### config.mk
export PLATFORM = asap7
export DESIGN_NAME = sample_cdc_receiver
export DESIGN_NICKNAME = d
export VERILOG_FILES = /design/src/rtl/sample_cdc_receiver_pkg.sv /design/src/rtl/sample_cdc_receiver_sync_ff.sv /design/src/rtl/sample_cdc_receiver.sv
export SDC_FILE = /design/constraint.sdc
export NUM_CORES = 1
export LEC_CHECK = 0
export BUFFER_PORTS_ARGS = -buffer_cell BUFx4_ASAP7_75t_R
export CAP_MARGIN = 20
export CORE_ASPECT_RATIO = 1.75
export CORE_UTILIZATION = 55
export CORNER = TC
export DETAILED_ROUTE_END_ITERATION = 6
export PLACE_DENSITY = 0.82
export RECOVER_POWER = 100
export SKIP_CTS_REPAIR_TIMING = 1
export SLEW_MARGIN = 15
export SYNTH_ARGS = -nofsm -noshare
export SYNTH_HDL_FRONTEND = slang
export SYNTH_SLANG_ARGS = --single-unit
### constraint.sdc
# times in ps, capacitances in fF
create_clock -name clk -period 469 [get_ports clk]
set_clock_uncertainty 20 [all_clocks]
set_input_delay 93.8 -clock clk [delete_from_list [all_inputs] [get_ports clk]]
set_output_delay 93.8 -clock clk [all_outputs]
set_load 0.5 [all_outputs]
### src/rtl/sample_cdc_receiver_pkg.sv
// audio_cdc_pkg: shared constants and FSM state type for the sample CDC receiver
package audio_cdc_pkg;
   localparam int SAMPLE_WIDTH       = 12;
   localparam int DEFAULT_FIFO_DEPTH = 4;
   typedef enum logic [1:0] {
      RESYNC   = 2'd0,
      IDLE     = 2'd1,
      WAIT_LOW = 2'd2
   } cdc_state_e;
endpackage

### src/rtl/sample_cdc_receiver_sync_ff.sv
// sync_ff: multi-stage single-bit synchronizer with synchronous reset
module sync_ff #(
   parameter int STAGES = 2
) (
   input  logic clk,
   input  logic rst,
   input  logic d,
   output logic q
);
   logic [STAGES-1:0] ff_q;
   logic [STAGES-1:0] ff_d;
   // shift the asynchronous input through the chain
   always_comb ff_d = {ff_q[STAGES-2:0], d};
   // chain registers
   always_ff @(posedge clk) begin
      if (rst) ff_q <= '0;
      else     ff_q <= ff_d;
   end
   assign q = ff_q[STAGES-1];
endmodule

### src/rtl/sample_cdc_receiver.sv
// sample_cdc_receiver: 4-phase req/ack sample receiver with FIFO toward the DAC; CDC_UNDERRUN_CNT_EN adds underrun_cnt/underrun outputs
module sample_cdc_receiver
   import audio_cdc_pkg::*;
#(
   parameter int WIDTH       = SAMPLE_WIDTH,
   parameter int FIFO_DEPTH  = DEFAULT_FIFO_DEPTH,
   parameter int SYNC_STAGES = 2
) (
   input  logic                        clk,
   input  logic                        rst,
   input  logic                        rx_req,
   input  logic [WIDTH-1:0]            rx_data,
   output logic                        rx_ack,
   input  logic                        sample_req,
   output logic [WIDTH-1:0]            sample_out,
   output logic [$clog2(FIFO_DEPTH):0] fifo_level
`ifdef CDC_UNDERRUN_CNT_EN
   ,
   output logic [15:0]                 underrun_cnt,
   output logic                        underrun
`endif
);
   localparam int PW = $clog2(FIFO_DEPTH);
   localparam int LW = PW + 1;
   localparam int CW = $clog2(SYNC_STAGES + 1);

   logic             req_s;
   cdc_state_e       state_q, state_d;
   logic             ack_q, ack_d;
   logic [CW-1:0]    warm_q, warm_d;
   logic [PW-1:0]    wr_ptr_q, wr_ptr_d, rd_ptr_q, rd_ptr_d;
   logic [LW-1:0]    level_q, level_d;
   logic [WIDTH-1:0] mem_q [FIFO_DEPTH];
   logic [WIDTH-1:0] mem_d [FIFO_DEPTH];
   logic [WIDTH-1:0] out_q, out_d;
   logic             full, empty, wr_en, rd_en, warm;

   sync_ff #(.STAGES(SYNC_STAGES)) u_req_sync (
      .clk (clk),
      .rst (rst),
      .d   (rx_req),
      .q   (req_s)
   );

   assign full  = level_q == LW'(FIFO_DEPTH);
   assign empty = level_q == '0;
   assign rd_en = sample_req && !empty;
   // the synchronizer is cleared by reset, so req_s only reflects rx_req again after SYNC_STAGES cycles
   assign warm  = warm_q == CW'(SYNC_STAGES);

   // handshake FSM: RESYNC waits for a real req low so a reset mid-handshake cannot re-capture
   always_comb begin
      state_d = state_q;
      ack_d   = ack_q;
      warm_d  = warm_q;
      wr_en   = 1'b0;
      case (state_q)
         RESYNC: begin
            ack_d  = 1'b0;
            warm_d = warm ? warm_q : warm_q + CW'(1);
            if (warm && !req_s) state_d = IDLE;
         end
         IDLE: begin
            if (req_s && !full) begin
               wr_en   = 1'b1;
               ack_d   = 1'b1;
               state_d = WAIT_LOW;
            end
         end
         WAIT_LOW: begin
            if (!req_s) begin
               ack_d   = 1'b0;
               state_d = IDLE;
            end
         end
         default: begin
            ack_d   = 1'b0;
            state_d = RESYNC;
         end
      endcase
   end

   // sample FIFO; an empty FIFO never bypasses a same-cycle write to the reader
   always_comb begin
      mem_d = mem_q;
      if (wr_en) mem_d[wr_ptr_q] = rx_data;
      wr_ptr_d = wr_en ? wr_ptr_q + PW'(1) : wr_ptr_q;
      rd_ptr_d = rd_en ? rd_ptr_q + PW'(1) : rd_ptr_q;
      level_d  = level_q + LW'(wr_en) - LW'(rd_en);
      out_d    = rd_en ? mem_q[rd_ptr_q] : out_q;
   end

   // state, FIFO and output registers
   always_ff @(posedge clk) begin
      if (rst) begin
         state_q  <= RESYNC;
         ack_q    <= 1'b0;
         warm_q   <= '0;
         wr_ptr_q <= '0;
         rd_ptr_q <= '0;
         level_q  <= '0;
         mem_q    <= '{default: '0};
         out_q    <= '0;
      end else begin
         state_q  <= state_d;
         ack_q    <= ack_d;
         warm_q   <= warm_d;
         wr_ptr_q <= wr_ptr_d;
         rd_ptr_q <= rd_ptr_d;
         level_q  <= level_d;
         mem_q    <= mem_d;
         out_q    <= out_d;
      end
   end

   assign rx_ack     = ack_q;
   assign sample_out = out_q;
   assign fifo_level = level_q;

`ifdef CDC_UNDERRUN_CNT_EN
   logic [15:0] ucnt_q, ucnt_d;
   logic        und_q, und_d;
   // saturating count of strobes that find the FIFO empty
   always_comb begin
      und_d  = sample_req && empty;
      ucnt_d = (und_d && ucnt_q != 16'hFFFF) ? ucnt_q + 16'd1 : ucnt_q;
   end
   // underrun registers
   always_ff @(posedge clk) begin
      if (rst) begin
         ucnt_q <= '0;
         und_q  <= 1'b0;
      end else begin
         ucnt_q <= ucnt_d;
         und_q  <= und_d;
      end
   end
   assign underrun_cnt = ucnt_q;
   assign underrun     = und_q;
`endif
endmodule

=== Word level (Yosys, flattened, before mapping) ===
Cells that the tools add are included.

* Reduce and logical (&&, ||, !) cells: 12
* Add/subtract/negate cells: 5
* Bitwise logic cells: 3
* Magnitude comparators: 3
* Mux-type cells: 15
* Equal/unequal tests: 7

{| class="wikitable"
|+ Operators by type and width
! cell !! count
|-
| 48-bit bitwise mux || 1
|-
| 12-bit two-way mux || 3
|-
| 12-bit binary-select mux with 2-bit select || 1
|-
| 12-bit demux with 2-bit select || 1
|-
| 2-bit by 1-bit adder with 2-bit output, second input constant || 3
|-
| 3-bit greater-or-equal comparator, second input constant || 2
|-
| 2-bit two-way mux || 3
|-
| 2-bit inequality test, second input constant || 3
|-
| 2-bit NOT with 3-bit output || 2
|-
| 2-bit one-hot mux with 3 select lines || 1
|-
| 2-bit equality test, second input constant || 2
|-
| 1-bit logical AND || 4
|-
| 1-bit two-way mux || 4
|-
| 2-bit AND reduction || 2
|-
| 3-bit by 1-bit adder with 3-bit output || 1
|-
| 3-bit equality test, second input constant || 1
|-
| 1-bit zero test || 3
|-
| 3-bit zero test || 1
|-
| 3-bit by 1-bit less-than comparator with 1-bit output, second input constant || 1
|-
| 3-bit AND reduction || 1
|-
| 3-bit by 1-bit subtractor with 3-bit output || 1
|-
| 2-bit by 1-bit equality test with 1-bit output, second input constant || 1
|-
| 2-bit zero test || 1
|-
| 1-bit one-hot mux with 2 select lines || 1
|-
| 1-bit NOT || 1
|}

* Output and inout port bits: 16
* Input bits: 16
* Logic and storage cells: 57
* Register bits after elaboration: 74

=== Longest topological paths before layout ===
Gate-level depths: netlist of run 1.

* Depth after elaboration: 7
* Depth in mapped cells: 10
* Depth with buffers taken out: 8

=== Modules after synthesis ===
Synthesis of run 1 repeated with hierarchy kept, for this count alone.

* Cells, all modules: 409
* Area total of the unflattened synthesis: 54.806 um^2

{| class="wikitable"
|+ Modules (own cells, without submodules)
! module !! cells an instance !! instances !! area each (um^2) !! sequential area each (um^2)
|-
| sample_cdc_receiver || 403 || 1 || 53.888 || 20.995
|-
| sync_ff || 6 || 1 || 0.919 || 0.583
|}

=== Worst setup path before layout of run 1 ===
Ideal clock, no wire load.

* Path type: input to register
* Start: in sample_req
* End: reg level_q[2] (netlist: fifo_level[2])
* Cell stages on the path: 9
* Slack: 124.0 ps
* Setup time: 17.3 ps
* Data required time: 431.7 ps
* Data arrival time: 307.8 ps
* Path buffers: 1
* Path through: INVx1 AOI21x1 OA21x2 BUFx2 OAI21x1 FAx1 XNOR2x2 XNOR2x2 AND2x2

* Cells in the longest elaborated chain, start to end: 2

{| class="wikitable"
|+ Ends and longest elaborated chain
! what !! line !! RTL
|-
| start: declaration || sample_cdc_receiver.sv:14 || <nowiki>input logic sample_req,</nowiki>
|-
| 1-bit logical AND || sample_cdc_receiver.sv:47 || <nowiki>assign rd_en = sample_req && !empty;</nowiki>
|-
| 3-bit by 1-bit subtractor with 3-bit output || sample_cdc_receiver.sv:89 || <nowiki>level_d = level_q + LW'(wr_en) - LW'(rd_en);</nowiki>
|-
| end signal: assignment || sample_cdc_receiver.sv:110 || <nowiki>level_q <= level_d;</nowiki>
|-
| end: declaration || sample_cdc_receiver.sv:32 || <nowiki>logic [LW-1:0] level_q, level_d;</nowiki>
|}

No other way between the ends.
A chain may end at the register's enable or synchronous reset.

=== Worst setup path after layout of run 1 ===
* Start: reg level_q[0] (netlist: fifo_level[0])
* End: reg mem_q[1] (netlist bit)

* Cells in the longest elaborated chain, start to end: 5

{| class="wikitable"
|+ Ends and longest elaborated chain
! what !! line !! RTL
|-
| 3-bit equality test || sample_cdc_receiver.sv:45 || <nowiki>assign full = level_q == LW'(FIFO_DEPTH);</nowiki>
|-
| 1-bit zero test || sample_cdc_receiver.sv:64 || <nowiki>if (req_s && !full) begin</nowiki>
|-
| 1-bit logical AND || sample_cdc_receiver.sv:64 ||
|-
| 1-bit two-way mux || sample_cdc_receiver.sv:64 ||
|-
| 1-bit two-way mux || sample_cdc_receiver.sv:57 || <nowiki>case (state_q)</nowiki>
|-
| end signal: assignment || sample_cdc_receiver.sv:111 || <nowiki>mem_q <= mem_d;</nowiki>
|-
| end: declaration || sample_cdc_receiver.sv:33 || <nowiki>logic [WIDTH-1:0] mem_q [FIFO_DEPTH];</nowiki>
|}

No other way between the ends.

==> results of run 1 <==
final cells by class:
| type | instances | area, um^2 |
|---|---|---|
| fillers | 467 | 34.4 |
| multi-input cells | 214 | 22.5 |
| flip-flops and latches | 74 | 21.6 |
| repair buffers | 39 | 3.78 |
| well taps | 92 | 2.68 |
| inverters | 43 | 1.98 |
| clock buffers | 12 | 1.31 |
| clock inverters | 4 | 0.292 |
per-stage QoR:
stage | power (mW) | area, um^2 | util (%) | std cells
final | 0.523 | 54.1 | 61.1 | 478
after global routing | 0.540 | 54.1 | 61.1 | 478
after CTS | 0.526 | 54.3 | 61.3 | 478
after detailed placement | 0.416 | 52.6 | 59.5 | 462
after global placement | 0.413 | 52.6 | 59.5 | 462
after floorplan | 0.381 | 49.8 | - | 363
power by group through the flow:
| stage | Combinational (mW) | Sequential (mW) | Clock, mW |
|---|---|---|---|
| 5_1_grt | 0.177 | 0.239 | 0.124 |
| 3_5_place_dp | 0.169 | 0.246 | 0 |
| 3_3_place_gp | 0.168 | 0.246 | 0 |
| 6_report | 0.168 | 0.238 | 0.117 |
| 4_1_cts | 0.170 | 0.238 | 0.119 |
| 2_1_floorplan | 0.138 | 0.242 | 0 |
layout by cell type, fill, tap and decap left out, drive strengths merged:
cell type / count
NAND2: 69
AND2: 12
OA211: 80
AND4: 2
AOI21: 5
OR4: 4
OR3: 15
FA: 1
NOR2: 1
INV: 47
DFFHQN: 74
AND3: 3
AO21: 4
AOI211: 5
OR2: 1
BUF: 51
OAI21: 4
OA21: 2
XNOR2: 5
NOR3: 1
worst min path at each step:
| stage | startpoint | cells past startpoint | end | slack [ps] |
|---|---|---|---|---|
| after floorplan | u_req_sync.ff_q[0]$_SDFF_PP0_ | 1 | u_req_sync.ff_q[1]$_SDFF_PP0_ | 28 |
| after global placement | u_req_sync.ff_q[0]$_SDFF_PP0_ | 1 | u_req_sync.ff_q[1]$_SDFF_PP0_ | 30 |
| after detailed placement | u_req_sync.ff_q[0]$_SDFF_PP0_ | 1 | u_req_sync.ff_q[1]$_SDFF_PP0_ | 30 |
| after CTS | rst | 2 | fifo_level[0]$_SDFF_PP0_ | 26 |
| after global routing | rst | 2 | fifo_level[0]$_SDFF_PP0_ | 23 |
| final | rst | 2 | state_q[1]$_SDFFE_PP0P_ | 27 |
metal layers:
metal / up-vias / track usage, % / share of wire (%) / routed length, um
M2: 1689 / 15.0 / 36 / 286
M1: 1267 / - / - / -
M5: 0 / 3.12 / 3.5 / 28
M3: 155 / 16.3 / 53 / 422
M6: 0 / 0 / 0 / 0
M7: - / 0 / 0 / 0
M4: 25 / 2.46 / 6.9 / 55
logic make-up (layout without fill, tap and decap cells):
logic type,after synthesis,in the layout,share of synthesized area (%)
flip-flops,74,74,43.3
adder cells (fa/ha/maj),1,1,0.410
buffers and inverters,75,98,11.5
AND/OR/NAND/NOR,108,108,19.4
XOR/XNOR,5,5,1.61
AO/OA/AOI/OAI,100,100,23.7
state kept, by name, indices dropped and copies added, names as in the netlist:
register	flops
mem_q	48
sample_out	12
fifo_level	3
rd_ptr_q	2
state_q	2
u_req_sync.ff_q	2
warm_q	2
wr_ptr_q	2
rx_ack	1
worst max-delay path, delay by kind of cell (launching register included):
family                 cells  cell delay [ps]
AOI/OAI and AO/OA          2               68
DFF                        1               70
and+or+nand+nor            3              126
buffers and inverters      1               58
==> run_results.csv, run 1 <==
group,metric,value,unit
synth,seq_area_frac_synth,43.3,%
final_layout,layout.nets,398,
timing,final_period_minus_worst_setup_slack,363,ps
setup_path,r2r_end,"mem_q[1]$_SDFFE_PP0P_",
pwr,p_per_area,9670,nW/um^2
global_routing,track_usage,7.60,%
synth,synthTopCellsByArea,"DFFHQNx1, OA211x2, NAND2x1",
detailed_routing,dr.pass1.iters,3,
timing,finalHoldViolations,0,
synth,yosys_warnings,1,
setup_path,r2r_slack,106,ps
floorplanning,start_util,56.2,%
placement,gp_congestion,0.527,
floorplanning,die_h,14.6,um
status,status,"complete, no violations",
setup_path,slowest_stage,"OR4x1",
timing,drv_slew,0,
clocking,numCtsBuffers,9,
setup_path,path_cells,"AND2x4 -> AO21x1 -> OR4x1 -> BUFx2 -> NAND2x1 -> OA211x2",
detailed_routing,via_count,3136,
pwr,irDropWorstVdd,2.14,mV
floorplanning,die_width,9.19,um
detailed_routing,via_per_inst,6.56,
synth,syn_area_per_cell,0.137,um^2
synth,synthArstFlopShare,0,%
worst_hold_path,hp-class,"in2reg",
setup_path,required,498,ps
synth,netlist_area,49.8,um^2
flow_run,maxCapViolCount,0,
final_layout,synthToLayoutAreaGrowth,8.67,%
setup_path,endpoint,"mem_q[1]$_SDFFE_PP0P_",
clocking,clock_sinks,74,
pwr,p_sw,153,uW
pwr,combPwrFrac,32.2,%
synth,synth_top_area_cell,"DFFHQNx1",
synth,synth_top_cells_by_count,"OA211x2, DFFHQNx1, NAND2x1",
synth,synth_cells,363,
placement,dp_slack,94.7,ps
synth,synth.ff_latch_count,74,
detailed_routing,wirelength,793,um
setup_path,rr_worst_depth,6,
clocking,cts-root-buf,"BUFx4",
final_layout,drive_gt1_share,40.4,%
synth,synthesis.nets,380,
clocking,cts_max_level,3,
floorplanning,core_area,88.5,um^2
clocking,clk_pin_slew,24,ps
setup_path,startpoint_type,"flip-flop",
setup_path,max_stage_delay,74,ps
timing,tightest_slew,161,ps
timing,max_clock_freq,2750,MHz
setup_path,cp.arrival,393,ps
synth,synth_cell_types,24,
floorplanning,floorplan.rows,46,
synth,yosys.area.top_type_share,43.3,%
global_routing,grt_pass1_vias,2979,
global_routing,grt_pass1_wl,1320,um
setup_path,critPathMaxFanout,16,
timing,max_slew_margin,49.8,%
setup_path,cp-end-kind,"flip-flop",
timing,fin_tns_setup,0,ps
timing,post-route-period-util,77.4,%
clocking,clock_latency,63,ps
clocking,clockBufferDepth,2,
global_routing,grt_overflow,0,
global_routing,grt_max_degree,55,
detailed_routing,wl_per_cell,1.66,um
detailed_routing,ant_nets,0,
placement,hpwlAfterDp,534,um
setup_path,crit_start,"fifo_level[0]$_SDFF_PP0_",
pwr,internal_power,370,uW
pwr,leakage,50.2,nW
synth,synth.most_common_cell,"OA211x2",
detailed_routing,drc,0,
pwr,p_seq_share,45.4,%
timing,finalSetupViolCount,0,
clocking,cts_tree,"built",
setup_path,crit_type,"reg2reg",
timing,fin_hold_ws,27.0,ps
placement,port_buffers,31,
setup_path,reg2reg_from,"fifo_level[0]$_SDFF_PP0_",
synth,synth_ff_type,"DFFHQNx1",
pwr,swShare,29.3,%
pwr,power.share.clock,22.4,%
floorplanning,die_area,134,um^2
floorplanning,io_pins,32,
timing,rsz0062_at_grt,"false",
detailed_routing,drtIter0Drc,37,
timing,setup_ws,106,ps
final_layout,diodes,0,
Power figures use the tool's default switching activity.
==> inputs of run 2 (changes only) <==
==> constraint.sdc (replaced) <==
# times in ps, capacitances in fF
create_clock -name clk -period 370 [get_ports clk]
set_clock_uncertainty 20 [all_clocks]
set_input_delay 74 -clock clk [delete_from_list [all_inputs] [get_ports clk]]
set_output_delay 74 -clock clk [all_outputs]
set_load 0.5 [all_outputs]
==> run_results.csv, run 2 (synthesis gave the netlist of run 1 again) <==
group,metric,value,unit
pwr,power.share.clock,20.4,%
detailed_routing,via_count,3180,
clocking,numCtsBuffers,9,
final_layout,drive_gt1_share,40.7,%
timing,final_period_minus_worst_setup_slack,339,ps
timing,setup_ws,30.8,ps
detailed_routing,wl_m3,437,um
timing,max_slew_margin,62.6,%
final_layout,largest_reg_flops,48,
pwr,p_seq_share,46.5,%
placement,port_buffers,31,
final_layout,regMostFlops,"mem_q",
final_layout,layout_common_cells,"OA211x2, DFFHQNx1, NAND2x1, INVx1, BUFx4",
detailed_routing,wl_m2,273,um
pwr,combPwrFrac,33.1,%
clocking,clock_latency,62,ps
global_routing,grt_overflow,0,
timing,drv_slew,0,
timing,finalHoldViolations,0,
setup_path,cp-end-kind,"flip-flop",
floorplanning,floorplan.rows,46,
clocking,cts_max_level,3,
setup_path,reg2reg_from,"fifo_level[0]$_SDFF_PP0_",
detailed_routing,wirelength,808,um
final_layout,layout.nets,402,
global_routing,grt_pass1_wl,1350,um
setup_path,cp.arrival,369,ps
clocking,cts-root-buf,"BUFx4",
timing,rsz0062_at_grt,"false",
timing,max_clock_freq,2950,MHz
clocking,cts_tree,"built",
final_layout,synthToLayoutAreaGrowth,8.78,%
placement,dp_slack,27.8,ps
detailed_routing,drc,0,
timing,tightest_slew,120,ps
flow_run,maxCapViolCount,0,
detailed_routing,wl_m4,64,um
pwr,finalPower,649,uW
timing,fin_tns_setup,0,ps
final_layout,final.fill_count,498,
pwr,irDropWorstVdd,2.42,mV
worst_hold_path,worstHoldStart,"rst",
worst_hold_path,hp-class,"in2reg",
floorplanning,die_h,14.6,um
detailed_routing,dr.pass1.iters,3,
status,status,"complete, no violations",
floorplanning,io_pins,32,
placement,gp_congestion,0.519,
floorplanning,start_util,56.2,%
placement,hpwlAfterDp,533,um
timing,post-route-period-util,91.7,%
final_layout,final_common_cell,"OA211x2",
floorplanning,die_width,9.19,um
pwr,leakage,50.5,nW
setup_path,critPathMaxFanout,8,
global_routing,grt_max_degree,37,
pwr,swShare,28.7,%
global_routing,track_usage,7.85,%
floorplanning,core_area,88.5,um^2
setup_path,startpoint_type,"flip-flop",
pwr,internal_power,463,uW
detailed_routing,wl_per_cell,1.68,um
clocking,clockBufferDepth,2,
detailed_routing,via_per_inst,6.63,
detailed_routing,drtIter0Drc,77,
clocking,clk_pin_slew,20,ps
setup_path,crit_type,"reg2reg",
final_layout,diodes,0,
floorplanning,die_area,134,um^2
detailed_routing,ant_nets,0,
pwr,p_per_area,12000,nW/um^2
global_routing,grt_pass1_vias,3163,
setup_path,crit_start,"fifo_level[0]$_SDFF_PP0_",
setup_path,required,399,ps
timing,finalSetupViolCount,0,
clocking,clock_sinks,74,
pwr,p_sw,187,uW
==> run 2: worst max-delay path: stages (launching register included) <==
cell and delay, ps:
DFFHQNx1 69, AND2x4 27, AO21x1 39, OA21x2 42, OAI21x1 15, FAx1 27
XNOR2x2 41, XNOR2x2 28, AND2x2 19
==> run 2: cell type report <==
| type | count | area, um^2 | share of cell area [%] |
|---|---|---|---|
| repair buffers | 43 | 4.11 | 7.59 |
| inverters | 43 | 1.98 | 3.66 |
| multi-input cells | 214 | 22.5 | 41.5 |
| flip-flops and latches | 74 | 21.6 | 39.8 |
| well taps | 92 | 2.68 | 4.95 |
| clock buffers | 14 | 1.33 | 2.45 |
==> run 2: final timing paths <==
path / endpoint / slack (ps) / depth (start not counted)
worst max-delay path: fifo_level[2]$_SDFF_PP0_ / 31 / 8
worst min-delay path: rx_ack$_SDFFE_PP0P_ / 10 / 2
worst max register to register: fifo_level[2]$_SDFF_PP0_ / 31 / 8
worst min register to register: u_req_sync.ff_q[1]$_SDFF_PP0_ / 31 / 1
==> run 2: power groups by stage <==
stage	sequential (mW)	combinational, mW	clock (mW)
finish	0.302	0.215	0.132
global route	0.303	0.228	0.141
CTS	0.302	0.217	0.133
detailed placement	0.312	0.216	0
global placement	0.311	0.214	0
floorplan	0.307	0.176	0
==> run 2: metal layers <==
metal | up-vias | share of wire [%] | global-route usage [%]
M7 | - | 0 | 0
M6 | 0 | 0 | 0
M5 | 0 | 4.0 | 3.71
M4 | 25 | 7.9 | 2.25
M3 | 156 | 54 | 17.2
M2 | 1726 | 34 | 15.0
M1 | 1273 | - | -
==> run 2: stage by stage <==
stage	instance area, um^2	util, %	hold WS [ps]	std cells
6_report	54.2	61.2	9.93	480
5_1_grt	54.2	61.2	5.73	480
4_1_cts	54.3	61.3	8.15	480
3_5_place_dp	52.9	59.8	31.3	466
3_3_place_gp	52.9	59.8	29.6	466
2_1_floorplan	49.8	-	28.5	363
==> inputs of run 3 (changes only) <==
--- a/config.mk
+++ b/config.mk
@@ -8,10 +8,11 @@
 export BUFFER_PORTS_ARGS = -buffer_cell BUFx4_ASAP7_75t_R
 export CAP_MARGIN = 20
 export CORE_ASPECT_RATIO = 1.75
-export CORE_UTILIZATION = 55
+export CORE_UTILIZATION = 54
 export CORNER = TC
+export CTS_CLUSTER_SIZE = 30
 export DETAILED_ROUTE_END_ITERATION = 6
-export PLACE_DENSITY = 0.82
+export PLACE_DENSITY_LB_ADDON = 0.15
 export RECOVER_POWER = 100
 export SKIP_CTS_REPAIR_TIMING = 1
 export SLEW_MARGIN = 15
==> constraint.sdc (replaced) <==
# times in ps, capacitances in fF
create_clock -name clk -period 295 [get_ports clk]
set_clock_uncertainty 20 [all_clocks]
set_input_delay 59 -clock clk [delete_from_list [all_inputs] [get_ports clk]]
set_output_delay 59 -clock clk [all_outputs]
set_load 0.5 [all_outputs]
==> run_results.csv, run 3 (synthesis gave the netlist of run 1 again) <==
group,metric,value,unit
detailed_routing,ant_nets,0,
timing,setup_ws,-4.78,ps
placement,gp_congestion,0.513,
detailed_routing,drtIter0Drc,67,
clocking,cts_max_level,3,
global_routing,use_m4,2.96,%
timing,max_slew_margin,68.6,%
pwr,irDropWorstVdd,4.85,mV
placement,hpwlAfterDp,568,um
global_routing,grt_overflow,0,
final_layout,final_common_cell,"OA211x2",
global_routing,grt_pass1_vias,3144,
floorplanning,die_width,9.26,um
pwr,swShare,27.1,%
global_routing,busiest_layer,"M3",
setup_path,critPathMaxFanout,3,
pwr,power.share.clock,27.1,%
floorplanning,start_util,55.8,%
global_routing,track_usage,8.00,%
setup_path,cp-end-kind,"flip-flop",
timing,max_clock_freq,3340,MHz
detailed_routing,wirelength,844,um
timing,final_period_minus_worst_setup_slack,300,ps
timing,fin_hold_ws,7.90,ps
timing,finalHoldViolations,0,
detailed_routing,via_per_inst,6.51,
timing,rsz0062_at_grt,"true",
pwr,leakage,57.7,nW
timing,finalSetupViolCount,5,
setup_path,required,329,ps
final_layout,layout_common_cells,"OA211x2, DFFHQNx1, NAND2x1, INVx1, BUFx4",
final_layout,layout.nets,422,
pwr,internal_power,678,uW
floorplanning,die_area,136,um^2
flow_run,maxCapViolCount,0,
status,violations,"setup timing",
pwr,p_sw,252,uW
placement,port_buffers,31,
clocking,clk_pin_slew,23,ps
detailed_routing,dr.pass1.iters,3,
floorplanning,io_pins,32,
final_layout,synthToLayoutAreaGrowth,15.6,%
timing,tightest_slew,101,ps
setup_path,r2r_slack,-5,ps
final_layout,regMostFlops,"mem_q",
clocking,numCtsBuffers,9,
floorplanning,die_h,14.7,um
final_layout,final.fill_count,488,
timing,post-route-period-util,102,%
clocking,cts_tree,"built",
worst_hold_path,hp-class,"in2reg",
pwr,p_seq_share,39.6,%
pwr,finalPower,930,uW
clocking,cts-root-buf,"BUFx4",
clocking,clockBufferDepth,2,
final_layout,largest_reg_flops,48,
setup_path,startpoint_type,"flip-flop",
status,status,"finished, violations left",
final_layout,drive_gt1_share,44.1,%
pwr,p_per_area,16200,nW/um^2
final_layout,diodes,0,
pwr,combPwrFrac,33.3,%
setup_path,crit_type,"reg2reg",
clocking,clock_sinks,74,
detailed_routing,via_count,3270,
detailed_routing,drc,0,
global_routing,grt_max_degree,44,
timing,fin_tns_setup,-6.43,ps
global_routing,grt_pass1_wl,1380,um
global_routing,use_m2,14.6,%
setup_path,cp.arrival,334,ps
floorplanning,floorplan.rows,46,
global_routing,grt_util_m3,17.9,%
clocking,clock_latency,63,ps
timing,drv_slew,0,
detailed_routing,wl_per_cell,1.68,um
floorplanning,core_area,89.2,um^2
run 3: cell count changes in the layout (fill, tap and decap cells not counted), sizes merged:
cell / delta
BUF: +21
INV: +1
run 3: worst max-delay path: stages, from the launching register on:
cell and delay [ps]:
DFFHQNx1 55, BUFx6f 25, INVx8 7, AO21x2 24, OA21x2 30, OAI21x1 15
FAx1 26, XNOR2x2 41, XNOR2x2 28, AND2x2 19
run 3: layout make-up:
class / instances / area (um^2) / share of cell area, %
Sequential cell: 74 / 21.6 / 37.5
Tap cell: 92 / 2.68 / 4.66
Timing Repair Buffer: 63 / 6.52 / 11.3
Clock inverter: 1 / 0.0729 / 0.127
Clock buffer: 15 / 2.25 / 3.90
Inverter: 43 / 1.98 / 3.44
Multi-Input combinational cell: 214 / 22.5 / 39.1
run 3: per-stage QoR:
stage                     setup slack [ps]  util, %  instance area [um^2]  instances
after floorplan                      -35.8        -                  49.8        363
after global placement               -17.5     61.4                  54.8        482
after detailed placement             -20.2     61.4                  54.8        482
after CTS                            -7.81     64.0                  57.1        498
after global routing                 -11.8     64.5                  57.6        502
final                                -4.78     64.5                  57.6        502
run 3: layer usage:
metal	share of wire (%)	wire length [um]
M7	0	0
M4	6.9	58
M6	0	0
M5	4.0	34
M2	34	285
M3	55	465
run 3: path summary, 6_finish.rpt:
path,start,to,cells after the start
worst min register to register,u_req_sync.ff_q[0]$_SDFF_PP0_,u_req_sync.ff_q[1]$_SDFF_PP0_,1
worst min-delay path,rst,state_q[1]$_SDFFE_PP0P_,3
worst max register to register,fifo_level[2]$_SDFF_PP0_,fifo_level[2]$_SDFF_PP0_,9
worst max-delay path,fifo_level[2]$_SDFF_PP0_,fifo_level[2]$_SDFF_PP0_,9
run 3: power groups by stage:
stage               combinational, mW  clock, mW  sequential [mW]
floorplan                       0.221          0            0.385
CTS                             0.306      0.254            0.368
global route                    0.326      0.264            0.370
detailed placement              0.305          0            0.382
finish                          0.309      0.252            0.368
global placement                0.303          0            0.381
